===== config.mk =====
export PLATFORM = ihp-sg13g2
export DESIGN_NAME = capture_readback_spi_slave_flat
export DESIGN_NICKNAME = d
export VERILOG_FILES = /design/src/rtl/capture_readback_spi_slave_if.sv /design/src/rtl/capture_readback_spi_slave.sv /design/src/flat_wrapper.sv
export SDC_FILE = /design/constraint.sdc
export NUM_CORES = 1
export LEC_CHECK = 0
export BUFFER_PORTS_ARGS = -buffer_cell sg13g2_buf_2
export CORE_UTILIZATION = 52
export CTS_CLUSTER_DIAMETER = 60
export DETAILED_ROUTE_END_ITERATION = 8
export PLACE_DENSITY = 0.89
export SLEW_MARGIN = 5
export SYNTH_ARGS = -nofsm -noshare
export SYNTH_HDL_FRONTEND = slang
export SYNTH_SLANG_ARGS = --single-unit

===== constraint.sdc =====
create_clock -name clk -period 1.15 [get_ports clk]
set_input_delay 0.0575 -clock clk [delete_from_list [all_inputs] [get_ports clk]]
set_output_delay 0.0575 -clock clk [all_outputs]
set_load 0.005 [all_outputs]

===== src/rtl/capture_readback_spi_slave_if.sv =====
// rtl/capture_readback_spi_slave_if.sv - SPI host pins and capture-buffer read port bundle
interface capture_readback_spi_slave_if #(
  parameter int ADDR_W = 8,
  parameter int DATA_W = 12
);
  logic              spi_sclk;
  logic              spi_cs_n;
  logic              spi_mosi;
  logic              spi_miso;
  logic              spi_miso_oe;
  logic              spi_read;
  logic [ADDR_W-1:0] spi_address;
  logic [DATA_W-1:0] spi_data_in;
  logic              word_done;

  modport slave (
    input  spi_sclk, spi_cs_n, spi_mosi, spi_data_in,
    output spi_miso, spi_miso_oe, spi_read, spi_address, word_done
  );

  modport master (
    output spi_sclk, spi_cs_n, spi_mosi, spi_data_in,
    input  spi_miso, spi_miso_oe, spi_read, spi_address, word_done
  );
endinterface


===== src/rtl/capture_readback_spi_slave.sv =====
// rtl/capture_readback_spi_slave.sv - oversampled mode-0 SPI slave reading capture words by address
// Optional macro READBACK_PARITY_EN appends an even-parity bit after each word's LSB.
module capture_readback_spi_slave #(
  parameter int ADDR_W      = 8,
  parameter int DATA_W      = 12,
  parameter int RD_LATENCY  = 1,
  parameter int SYNC_STAGES = 2
) (
  input logic                          clk,
  input logic                          rst,
  capture_readback_spi_slave_if.slave  bus
);

`ifdef READBACK_PARITY_EN
  localparam int WORD_W = DATA_W + 1;
`else
  localparam int WORD_W = DATA_W;
`endif
  localparam int MAX_W = (ADDR_W > WORD_W) ? ADDR_W : WORD_W;
  localparam int CNT_W = $clog2(MAX_W + 1);
  localparam int LAT_W = $clog2(RD_LATENCY + 1);

  typedef enum logic [2:0] {IDLE, ADDR, ISSUE, WAIT, DATA} state_t;

  state_t                 state;
  logic [SYNC_STAGES-1:0] sclk_sync;
  logic [SYNC_STAGES-1:0] cs_sync;
  logic [SYNC_STAGES-1:0] mosi_sync;
  logic                   sclk_d;
  logic                   sclk_s;
  logic                   cs_s;
  logic                   mosi_s;
  logic                   rise;
  logic                   fall;
  logic                   armed;
  logic                   skip_fall;
  logic [CNT_W-1:0]       bit_cnt;
  logic [LAT_W-1:0]       lat_cnt;
  logic [ADDR_W-2:0]      addr_sr;
  logic [WORD_W-2:0]      data_sr;
  logic [WORD_W-1:0]      load_word;
  logic                   miso_q;
  logic                   oe_q;
  logic                   read_q;
  logic                   done_q;
  logic [ADDR_W-1:0]      addr_q;

  assign sclk_s = sclk_sync[SYNC_STAGES-1];
  assign cs_s   = cs_sync[SYNC_STAGES-1];
  assign mosi_s = mosi_sync[SYNC_STAGES-1];
  assign rise   = sclk_s & ~sclk_d;
  assign fall   = ~sclk_s & sclk_d;

`ifdef READBACK_PARITY_EN
  assign load_word = {bus.spi_data_in, ^bus.spi_data_in};
`else
  assign load_word = bus.spi_data_in;
`endif

  assign bus.spi_miso    = miso_q;
  assign bus.spi_miso_oe = oe_q;
  assign bus.spi_read    = read_q;
  assign bus.spi_address = addr_q;
  assign bus.word_done   = done_q;

  // cs_n chain resets low so a CS held low through reset never looks like a fresh select
  always_ff @(posedge clk or posedge rst) begin
    if (rst) begin
      sclk_sync <= '0;
      cs_sync   <= '0;
      mosi_sync <= '0;
      sclk_d    <= 1'b0;
    end else begin
      sclk_sync <= {sclk_sync[SYNC_STAGES-2:0], bus.spi_sclk};
      cs_sync   <= {cs_sync[SYNC_STAGES-2:0], bus.spi_cs_n};
      mosi_sync <= {mosi_sync[SYNC_STAGES-2:0], bus.spi_mosi};
      sclk_d    <= sclk_s;
    end
  end

  always_ff @(posedge clk or posedge rst) begin
    if (rst) begin
      state     <= IDLE;
      armed     <= 1'b0;
      skip_fall <= 1'b0;
      bit_cnt   <= '0;
      lat_cnt   <= '0;
      addr_sr   <= '0;
      data_sr   <= '0;
      miso_q    <= 1'b0;
      oe_q      <= 1'b0;
      read_q    <= 1'b0;
      done_q    <= 1'b0;
      addr_q    <= '0;
    end else begin
      read_q <= 1'b0;
      done_q <= 1'b0;
      if (cs_s) armed <= 1'b1;

      // Deselect wins over any edge seen in the same cycle
      if (cs_s && state != IDLE) begin
        state     <= IDLE;
        skip_fall <= 1'b0;
        bit_cnt   <= '0;
        lat_cnt   <= '0;
        addr_sr   <= '0;
        data_sr   <= '0;
        miso_q    <= 1'b0;
        oe_q      <= 1'b0;
      end else begin
        case (state)
          IDLE: begin
            bit_cnt <= '0;
            if (!cs_s && armed) state <= ADDR;
          end
          ADDR: begin
            if (rise) begin
              if (bit_cnt == CNT_W'(ADDR_W - 1)) begin
                addr_q  <= {addr_sr, mosi_s};
                bit_cnt <= '0;
                state   <= ISSUE;
              end else begin
                addr_sr <= {addr_sr[ADDR_W-3:0], mosi_s};
                bit_cnt <= bit_cnt + 1'b1;
              end
            end
          end
          ISSUE: begin
            read_q  <= 1'b1;
            lat_cnt <= '0;
            state   <= WAIT;
          end
          WAIT: begin
            if (lat_cnt == LAT_W'(RD_LATENCY)) begin
              miso_q    <= load_word[WORD_W-1];
              data_sr   <= load_word[WORD_W-2:0];
              oe_q      <= 1'b1;
              skip_fall <= 1'b1;
              bit_cnt   <= '0;
              state     <= DATA;
            end else begin
              lat_cnt <= lat_cnt + 1'b1;
            end
          end
          DATA: begin
            if (rise) begin
              if (bit_cnt == CNT_W'(WORD_W - 1)) begin
                done_q    <= 1'b1;
                addr_q    <= addr_q + 1'b1;
                bit_cnt   <= '0;
                skip_fall <= 1'b1;
                state     <= ISSUE;
              end else begin
                bit_cnt <= bit_cnt + 1'b1;
              end
            end else if (fall) begin
              // The first fall is the mode-0 turnaround; the MSB is already on MISO
              if (skip_fall) begin
                skip_fall <= 1'b0;
              end else begin
                miso_q  <= data_sr[WORD_W-2];
                data_sr <= {data_sr[WORD_W-3:0], 1'b0};
              end
            end
          end
          default: state <= IDLE;
        endcase
      end
    end
  end

endmodule


===== src/flat_wrapper.sv =====
// flat-port wrapper written by rule: the top's interface ports become plain ports
module capture_readback_spi_slave_flat 
#(
  parameter int ADDR_W      = 8,
  parameter int DATA_W      = 12,
  parameter int RD_LATENCY  = 1,
  parameter int SYNC_STAGES = 2
)
  (clk, rst, bus_spi_sclk, bus_spi_cs_n, bus_spi_mosi, bus_spi_data_in, bus_spi_miso, bus_spi_miso_oe, bus_spi_read, bus_spi_address, bus_word_done);
  capture_readback_spi_slave_if #(.ADDR_W(ADDR_W), .DATA_W(DATA_W)) bus_i ();
  input logic clk;
  input logic rst;
  input wire logic [$bits(bus_i.spi_sclk)-1:0] bus_spi_sclk;
  input wire logic [$bits(bus_i.spi_cs_n)-1:0] bus_spi_cs_n;
  input wire logic [$bits(bus_i.spi_mosi)-1:0] bus_spi_mosi;
  input wire logic [$bits(bus_i.spi_data_in)-1:0] bus_spi_data_in;
  output wire logic [$bits(bus_i.spi_miso)-1:0] bus_spi_miso;
  output wire logic [$bits(bus_i.spi_miso_oe)-1:0] bus_spi_miso_oe;
  output wire logic [$bits(bus_i.spi_read)-1:0] bus_spi_read;
  output wire logic [$bits(bus_i.spi_address)-1:0] bus_spi_address;
  output wire logic [$bits(bus_i.word_done)-1:0] bus_word_done;
  assign bus_i.spi_sclk = bus_spi_sclk;
  assign bus_i.spi_cs_n = bus_spi_cs_n;
  assign bus_i.spi_mosi = bus_spi_mosi;
  assign bus_i.spi_data_in = bus_spi_data_in;
  assign bus_spi_miso = bus_i.spi_miso;
  assign bus_spi_miso_oe = bus_i.spi_miso_oe;
  assign bus_spi_read = bus_i.spi_read;
  assign bus_spi_address = bus_i.spi_address;
  assign bus_word_done = bus_i.word_done;
  capture_readback_spi_slave #(.ADDR_W(ADDR_W), .DATA_W(DATA_W), .RD_LATENCY(RD_LATENCY), .SYNC_STAGES(SYNC_STAGES)) u_core (.clk(clk), .rst(rst), .bus(bus_i));
endmodule

==> impl_metrics.tcl, run 1 <==
set metrics [dict create \
    r2r_end "u_core.bus.spi_address[0]" \
    grt_usage_pct 6.86 \
    whs_path_depth 4 \
    yosys.area.top_type "dfrbpq_1" \
    overflow 0 \
    switching_share_pct 22.8 \
    clockBufferDepth 2 \
    start_util_pct 55.3 \
    p_clk_share_pct 14.9 \
    syn-cell-area_um2 4390 \
    hold_path.startpoint "bus_spi_data_in[0]" \
    dr.first_iter.drc_count 206 \
    r2r_setup_slack_ns 0.009 \
    p_int_mw 3.71 \
    route.metal4.wl_um 369 \
    slowest_delay_ns 0.24 \
    drv_fanout 0 \
    wl_mm 7.72 \
    final_area_um2 5250 \
    reg2reg_depth 7 \
    wl_per_cell_um 22.5 \
    crit_required_ns 1.26 \
    worst_pin_slew_ns 0.210 \
    finalCritPeriodShare_pct 99.3 \
    synth_ff_type "dfrbpq_1" \
    drtAntennaViolNets 0 \
    drive_gt1_share_pct 24.2 \
    die_width_um 127 \
    worstSetupEndpointType "flop" \
    share_comb_of_total_power_pct 23.0 \
    peakVddDrop_mv 7.24 \
    startpoint_type "flop" \
    cts_made_buffers 9 \
    max-slew-margin-rel_pct 91.6 \
    status "finished, final reports clean" \
    wl_metal3_mm 3.31 \
    pwr-share-seq_pct 62.2 \
    cts_tree "done" \
    clockRootBuffer "buf_4" \
    pin_count 29 \
    clk_latency_ns 0.23 \
    path_cells "xor2_1 -> nand3_1 -> a221oi_1 -> buf_4 -> buf_8 -> a21o_1 -> o21ai_1" \
    grt_pass1_wl_mm 12.3 \
    nWellTaps 0 \
    cap_violations 0 \
    period_minus_slack_ns 1.14 \
    metal2_usage_pct 18.1 \
    globalplace.congestion 0.456 \
    drv_slew 0 \
    worstSetupPathType "flop to flop" \
    dieArea_um2 16100 \
    finalClockSkew_ns 0.0102 \
    setup_viol 0 \
    yosys_register_bits 47 \
    drc 0 \
    metal2Wirelength_mm 4.04 \
    finalSetupTns_ns 0 \
    hp-class "input port to flop" \
    syn2layout_area_growth_pct 19.7 \
    htree_levels 3 \
    powerDensity_nw_per_um2 915 \
    synthDominantCellAreaShare_pct 52.5 \
    yosys-top-cells-count "47 x dfrbpq_1, 35 x nand2_1, 26 x o21ai_1, 24 x a21oi_1, 17 x mux2_1" \
    worst_hold_path.endpoint "u_core.data_sr[0]" \
    arrival_ns 1.25 \
    yosysSeqAreaShare_pct 52.5 \
    crit_path_top_delay_cell "dfrbpq_2" \
    power.leakage_nw 198 \
    grt_pass1_vias 2065 \
    core_um2 7930 \
    layout.nets 355 \
    die_h_um 127 \
    fillers 388 \
    synth_nets 272 \
    rows 23 \
    io_buffers 28 \
    finalHoldViolations 0 \
    antenna_cells 0 \
    synth_most_common_cell "dfrbpq_1" \
    crit_fanout 8 \
    grt.busiest_layer "Metal2" \
    synth_area_leaders "dfrbpq_1 53%, mux2_1 7.0%, nand2_1 5.8%" \
    netlist_instances 255 \
    reg2reg_from "u_core.state[0]" \
    use_metal3_pct 10.3 \
    rsz0062_at_grt "yes" \
    vias_per_cell 6.14 \
    grtUsagemetal4_pct 0 \
    dpl.hpwl_mm 5.75 \
    numClockSinks 47 \
    grt_antenna_before_repair 0 \
    timing.fmax_mhz 876 \
    dpl_cell_area_um2 4880 \
    syn_avg_cell_area_um2 17.2 \
    p_switching_mw 1.09 \
    clk_pin_slew_ns 0.05 \
    yosysWarnings 1 \
    synth_cell_types 33 \
    firstDrtPassIters 4 \
    grt_max_degree 9 \
    vias 2105 \
]
==> layout make-up <==
type	instances	area, µm²	area share [%]
Timing Repair Buffer	87	806	15.3
Clock inverter	1	5.44	0.104
Inverter	10	56.2	1.07
Clock buffer	15	174	3.32
Multi-Input combinational cell	183	1890	36.1
Sequential cell	47	2320	44.1
==> worst max-delay path, delay by kind of cell, from the launching register on <==
kind | cells | cell delay [ns]
buffers and inverters | 2 | 0.25
AO/OA/AOI/OAI | 3 | 0.26
XOR/XNOR | 1 | 0.16
flip-flops | 1 | 0.24
AND/OR/NAND/NOR | 1 | 0.12
==> layer usage <==
metal   part of all wire (%)  up-vias
Metal1                     -     1091
Metal2                    52      941
Metal3                    43       73
Metal4                   4.8        0
Metal5                     0        -
==> power by group through the flow <==
stage | registers (mW) | logic [mW] | clock network [mW]
after floorplan | 2.94 | 0.719 | 0
after global placement | 2.99 | 0.986 | 0
after detailed placement | 3.01 | 1.02 | 0
after CTS | 2.98 | 1.04 | 0.732
after global routing | 3.03 | 1.21 | 0.793
final | 2.99 | 1.10 | 0.713
==> sequential cells by signal (all words and copies together) (netlist names) <==
name and flops:
u_core.lat_cnt 1, u_core.bus.spi_miso 1, u_core.cs_sync 2, u_core.armed 1, u_core.addr_sr 7, u_core.bit_cnt 4
u_core.bus.spi_read 1, u_core.state 3, u_core.sclk_d 1, u_core.skip_fall 1, u_core.bus.spi_address 8, u_core.bus.spi_miso_oe 1
u_core.sclk_sync 2, u_core.data_sr 11, u_core.mosi_sync 2, u_core.bus.word_done 1
==> kinds of logic (layout without fill, tap and decap cells) <==
group                     after synthesis  count (layout)  share of synthesized area, %
and+or+nand+nor                       100             100                          20.3
muxes                                  19              19                          7.94
xor gates and xnor gates                1               1                         0.331
buffers and inverters                  25             113                          5.13
DFF                                    47              47                          52.5
AOI/OAI and AO/OA                      63              63                          13.8
==> per-stage QoR <==
stage	std cells	hold slack (ns)	power, mW	util, %	setup WS, ns
2_1_floorplan	255	0.0897	3.65	-	-0.0115
3_3_place_gp	315	0.149	3.98	61.6	0.0392
3_5_place_dp	315	0.149	4.03	61.6	-0.0198
4_1_cts	334	0.0781	4.75	64.5	0.0117
5_1_grt	343	0.0955	5.03	66.2	-0.0593
6_report	343	0.0911	4.80	66.2	0.00861
==> cells in the final DEF (no fill, tap or decap), drive strengths merged <==
cell,synthesis,routed
a21oi,24,24
o21ai,26,26
nand3b,2,2
mux2,19,19
xor2,1,1
buf,15,99
dfrbpq,47,47
nand2b,4,4
nand2,37,37
dlygate4sd3,0,3
nor2b,5,5
nor3,1,1
a221oi,1,1
nand4,4,4
inv,10,11
a21o,3,3
and4,2,2
a22oi,9,9
nand3,12,12
nor2,11,11
or3,4,4
and3,3,3
or2,4,4
nor4,1,1
and2,10,10
==> what timing repair did <==
| action | 4_1_cts | 5_1_grt |
|---|---|---|
| setup buffers | 0 | 9 |
| endpoints found under the setup margin | 6 | 30 |
| endpoints found under the hold margin | 3 | 0 |
| pin swaps | 1 | 10 |
| gates resized for setup | 3 | 26 |
| hold buffers | 3 | 0 |
==> worst max-delay path by stage <==
stage / from / cells after the start / endpoint / slack (ns)
final: u_core.state[0] / 7 / u_core.bus.spi_address[0] / 0.009
after global routing: u_core.state[0] / 6 / u_core.data_sr[3] / -0.06
after CTS: u_core.state[1] / 8 / u_core.bus.spi_address[5] / 0.01
after detailed placement: u_core.state[0] / 7 / u_core.bus.spi_address[3] / -0.02
after global placement: u_core.state[0] / 7 / u_core.bus.spi_address[0] / 0.04
after floorplan: u_core.state[0] / 7 / u_core.data_sr[1] / -0.01
(Power assumes the default switching activity.)
==> inputs of run 2 (changes only) <==
--- a/config.mk
+++ b/config.mk
@@ -6,10 +6,12 @@
 export NUM_CORES = 1
 export LEC_CHECK = 0
 export BUFFER_PORTS_ARGS = -buffer_cell sg13g2_buf_2
-export CORE_UTILIZATION = 52
+export CORE_ASPECT_RATIO = 1.4
+export CORE_UTILIZATION = 58
 export CTS_CLUSTER_DIAMETER = 60
 export DETAILED_ROUTE_END_ITERATION = 8
-export PLACE_DENSITY = 0.89
+export PLACE_DENSITY = 0.93
+export SETUP_SLACK_MARGIN = 0.4
 export SLEW_MARGIN = 5
 export SYNTH_ARGS = -nofsm -noshare
 export SYNTH_HDL_FRONTEND = slang
==> constraint.sdc (replaced) <==
create_clock -name clk -period 1.3 [get_ports clk]
set_input_delay 0.065 -clock clk [delete_from_list [all_inputs] [get_ports clk]]
set_output_delay 0.065 -clock clk [all_outputs]
set_load 0.005 [all_outputs]
==> run 2 against run 1 <==
Critical path depth grew 2. Final area grew 5.7%. Flip-flop and latch count is the same. Die area shrank 7.0%. Critical endpoint unchanged.
==> impl_metrics.tcl, run 2 (synthesis gave the netlist of run 1 again) <==
set metrics [dict create \
    status "finished, final reports clean" \
    path_cells "buf_2 -> buf_2 -> nor2b_2 -> nor2b_2 -> a221oi_1 -> buf_2 -> buf_8 -> a21o_1 -> o21ai_1" \
    vias_per_cell 6.45 \
    hp-class "input port to async pin" \
    grt_antenna_before_repair 0 \
    cp.depth 9 \
    dr.first_iter.drc_count 244 \
    vias 2362 \
    htree_levels 3 \
    rows 26 \
    slowest_delay_ns 0.21 \
    timing.fmax_mhz 815 \
    antenna_cells 0 \
    finalClockSkew_ns 0.0110 \
    layout.nets 379 \
    utilization_pct 77.4 \
    regArea_um2 2310 \
    pin_count 29 \
    clockRootBuffer "buf_4" \
    wl_per_cell_um 25.0 \
    clk_pin_slew_ns 0.05 \
    drv_fanout 0 \
    period_minus_slack_ns 1.23 \
    crit_fanout 8 \
    grt_pass1_vias 2257 \
    dpl.hpwl_mm 5.38 \
    finalHoldViolations 0 \
    multiInputGateArea_um2 1950 \
    wl_mm 9.17 \
    io_buffers 28 \
    final_common_cell "buf_2" \
    core_um2 7170 \
    peakVddDrop_mv 6.95 \
    finalCritPeriodShare_pct 94.3 \
    reg2reg_depth 9 \
    grt_max_degree 9 \
    numClockSinks 47 \
    syn2layout_area_growth_pct 26.6 \
    die_width_um 108 \
    crit_path_top_delay_cell "dfrbpq_2" \
    drtAntennaViolNets 0 \
    globalplace.congestion 0.479 \
    clk_latency_ns 0.24 \
    largest_register_ffs 11 \
    power.leakage_nw 152 \
    powerDensity_nw_per_um2 799 \
    firstDrtPassIters 4 \
    clockBufferDepth 2 \
    worstSetupEndpointType "flop" \
    grt_usage_pct 8.64 \
    crit_required_ns 1.40 \
    path_buf_inv 4 \
    overflow 0 \
    fillers 255 \
    cts_tree "done" \
    finalSetupTns_ns 0 \
    dpl_cell_area_um2 4740 \
    startpoint_type "flop" \
    cts_made_buffers 9 \
    die_h_um 138 \
    final_area_um2 5550 \
    largest-register "u_core.data_sr" \
    crit_family "buffers and inverters" \
    rsz0062_at_grt "yes" \
    drv_slew 0 \
    cpMostUsedCell "buf_2" \
    worstSetupPathType "flop to flop" \
    layout_common_cells "53 x buf_2, 50 x buf_1, 41 x dfrbpq_1" \
    dieArea_um2 15000 \
    nWellTaps 0 \
    grt_pass1_wl_mm 14.3 \
    setup_viol 0 \
    cap_violations 0 \
    max-slew-margin-rel_pct 91.8 \
    start_util_pct 61.2 \
    worst_pin_slew_ns 0.205 \
    drive_gt1_share_pct 29.2 \
    arrival_ns 1.33 \
    drc 0 \
]
==> run 2: cell count changes in the layout (fill, tap and decap cells not counted), sizes merged <==
cell,previous run,this run
buf,99,122
==> run 2: layout make-up <==
type,count,area share (%)
Clock buffer,14,3.01
Clock inverter,1,0.0980
Inverter,10,1.01
Multi-Input combinational cell,183,35.0
Sequential cell,47,41.7
Timing Repair Buffer,111,19.2
==> run 2: worst paths after layout <==
check                      slack (ns)                   endpoint           startpoint
max reg2reg                      0.07  u_core.bus.spi_address[0]      u_core.state[2]
min in group clk                 0.12          u_core.data_sr[2]   bus_spi_data_in[2]
min reg2reg                      0.19        u_core.mosi_sync[1]  u_core.mosi_sync[0]
max in group asynchronous        0.77  u_core.bus.spi_address[2]                  rst
max                              0.07  u_core.bus.spi_address[0]      u_core.state[2]
min                              0.07          u_core.bit_cnt[1]                  rst
==> run 2: through the flow <==
stage | total power, mW | hold WS [ns] | setup slack [ns] | instances
after floorplan | 3.24 | 0.0972 | 0.139 | 255
after global placement | 3.44 | 0.156 | 0.0806 | 304
after detailed placement | 3.49 | 0.157 | 0.0705 | 304
after CTS | 4.29 | 0.0697 | 0.172 | 354
after global routing | 4.64 | 0.0587 | 0.0196 | 366
final | 4.44 | 0.0713 | 0.0736 | 366
==> run 2: power breakdown <==
group	switching [mW]	internal [mW]
clock network	0.323	0.300
registers	0.191	2.44
logic	0.545	0.635
==> run 2: metal layers <==
metal,up-vias,GRT usage [%],wire (µm)
Metal1,1141,-,-
Metal2,1051,25.7,4870
Metal3,160,10.4,3180
Metal4,10,0.702,1090
Metal5,-,0,29
==> run 2: timing repair <==
action                                  in CTS  in global routing
endpoints found under the hold margin        3                  0
endpoints found under the setup margin      35                 38
hold buffers                                 3                  0
gates cloned                                 0                  0
pin swaps                                   16                 19
setup buffers                               32                 12
resized for setup                           40                 28
==> inputs of run 3 (changes only) <==
--- a/config.mk
+++ b/config.mk
@@ -10,7 +10,8 @@
 export CORE_UTILIZATION = 58
 export CTS_CLUSTER_DIAMETER = 60
 export DETAILED_ROUTE_END_ITERATION = 8
-export PLACE_DENSITY = 0.93
+export GPL_ROUTABILITY_DRIVEN = 0
+export PLACE_DENSITY = 0.81
 export SETUP_SLACK_MARGIN = 0.4
 export SLEW_MARGIN = 5
 export SYNTH_ARGS = -nofsm -noshare
==> run 3 against run 2 <==
Routed wire length down 9.5%. Flip-flop and latch count stayed put. Sequential power about the same. Final cell count fell by 3.3%. Count of clock-buffer cells in the layout unchanged. First-iteration DRC count down 9.8%. Maximum frequency grew 3.6%. Critical path depth decreased by 2. Critical path type unchanged. Critical endpoint is now u_core.data_sr[10]. Largest cell class unchanged. Highest routed layer unchanged.
==> impl_metrics.tcl, run 3 (synthesis gave the netlist of run 1 again) <==
set metrics [dict create \
    status "finished, final reports clean" \
    finalSetupTns_ns 0 \
    largest_register_ffs 11 \
    numClockSinks 47 \
    drc 0 \
    antenna_cells 0 \
    cts_tree "done" \
    crit_required_ns 1.42 \
    dp.cells 305 \
    dr.first_iter.drc_count 220 \
    drive_gt1_share_pct 26.0 \
    fillers 284 \
    grt_pass1_vias 2087 \
    clk_latency_ns 0.23 \
    clk_pin_slew_ns 0.05 \
    dpl.hpwl_mm 5.43 \
    die_h_um 138 \
    dieArea_um2 15000 \
    pin_count 29 \
    pwr-share-seq_pct 59.9 \
    dpl_cell_area_um2 4750 \
    reg2reg_depth 7 \
    reg2reg_from "u_core.state[0]" \
    rows 26 \
    p_clk_share_pct 13.7 \
    max-slew-margin-rel_pct 90.5 \
    cap_violations 0 \
    drv_slew 0 \
    finalCritPeriodShare_pct 91.1 \
    worstSetupEndpointType "flop" \
    start_util_pct 61.2 \
    drv_fanout 0 \
    stdcell_count 354 \
    io_buffers 28 \
    grt_pass1_wl_mm 12.5 \
    r2r_setup_slack_ns 0.12 \
    crit_fanout 5 \
    die_width_um 108 \
    power.leakage_nw 150 \
    vias_per_cell 6.21 \
    wl_per_cell_um 23.4 \
    vias 2199 \
    r2r_end "u_core.data_sr[10]" \
    final_common_cell "buf_1" \
    overflow 0 \
    finalHoldViolations 0 \
    p_int_mw 3.40 \
    final_area_um2 5480 \
    p_switching_mw 0.988 \
    worstSetupPathType "flop to flop" \
    setup_viol 0 \
    period_minus_slack_ns 1.18 \
    grt_usage_pct 7.38 \
    finalClockSkew_ns 0.00593 \
    arrival_ns 1.30 \
    drtAntennaViolNets 0 \
    worst_pin_slew_ns 0.239 \
    clockBufferDepth 2 \
    powerDensity_nw_per_um2 801 \
    layout.nets 367 \
    layout_common_cells "47 x buf_1, 40 x buf_2, 40 x dfrbpq_1" \
    clockRootBuffer "buf_4" \
    syn2layout_area_growth_pct 24.9 \
    core_um2 7170 \
    grt_antenna_before_repair 0 \
    largest-register "u_core.data_sr" \
    nWellTaps 0 \
    peakVddDrop_mv 6.28 \
    utilization_pct 76.4 \
    hp-class "input port to async pin" \
    wl_mm 8.29 \
    cts_made_buffers 9 \
    firstDrtPassIters 4 \
    htree_levels 3 \
    share_comb_of_total_power_pct 26.4 \
    startpoint_type "flop" \
    grt_max_degree 9 \
    rsz0062_at_grt "yes" \
    switching_share_pct 22.5 \
    timing.fmax_mhz 845 \
]
-- run 3: timing repair --
action / CTS / global route
setup buffers: 18 / 13
hold endpoints to repair: 3 / 0
hold buffers: 3 / 0
gates resized for setup: 31 / 25
setup endpoints to repair: 35 / 35
pin swaps: 16 / 21
-- run 3: critical path, stage by stage (launching register included) --
cell      delay [ns]
dfrbpq_2        0.23
nor2_2          0.10
and2_2          0.16
nand2_2         0.07
o21ai_1         0.09
buf_2           0.15
buf_8           0.10
mux2_2          0.17
-- run 3: final cells by class --
cell class / count / area, µm² / area share (%)
multi-input cells: 183 / 1900 / 34.6
inverters: 10 / 59.9 / 1.09
flip-flops and latches: 47 / 2320 / 42.3
clock buffers: 14 / 167 / 3.05
repair buffers: 99 / 1030 / 18.8
clock inverters: 1 / 5.44 / 0.0994
-- run 3: routing by layer --
layer / share of wire (%) / wire, µm / up-vias / GRT usage, %
Metal1: - / - / 1121 / -
Metal2: 59 / 4900 / 977 / 21.9
Metal3: 35 / 2870 / 99 / 9.39
Metal4: 6.2 / 512 / 2 / 0
Metal5: 0.048 / 4 / - / 0
-- run 3: worst max-delay path by stage --
stage | from | to | slack (ns)
5_1_grt | u_core.state[0] | u_core.data_sr[10] | 0.06
6_report | u_core.state[0] | u_core.data_sr[10] | 0.12
2_1_floorplan | u_core.state[0] | u_core.data_sr[1] | 0.14
3_3_place_gp | u_core.state[1] | u_core.data_sr[10] | 0.07
4_1_cts | u_core.bit_cnt[0] | u_core.bus.spi_address[1] | 0.17
3_5_place_dp | u_core.state[1] | u_core.data_sr[7] | 0.06
-- run 3: metrics by stage --
stage	hold slack, ns	setup WS, ns	power [mW]
6_report	0.0930	0.116	4.39
3_3_place_gp	0.156	0.0724	3.47
5_1_grt	0.0817	0.0565	4.59
3_5_place_dp	0.157	0.0591	3.50
4_1_cts	0.0812	0.172	4.26
2_1_floorplan	0.0972	0.139	3.24
-- run 3: power by group through the flow --
stage	registers, mW	clock network [mW]	logic, mW
after detailed placement	2.65	0	0.849
after global placement	2.63	0	0.835
after global routing	2.66	0.673	1.25
final	2.63	0.602	1.16
after CTS	2.62	0.623	1.02
after floorplan	2.60	0	0.644
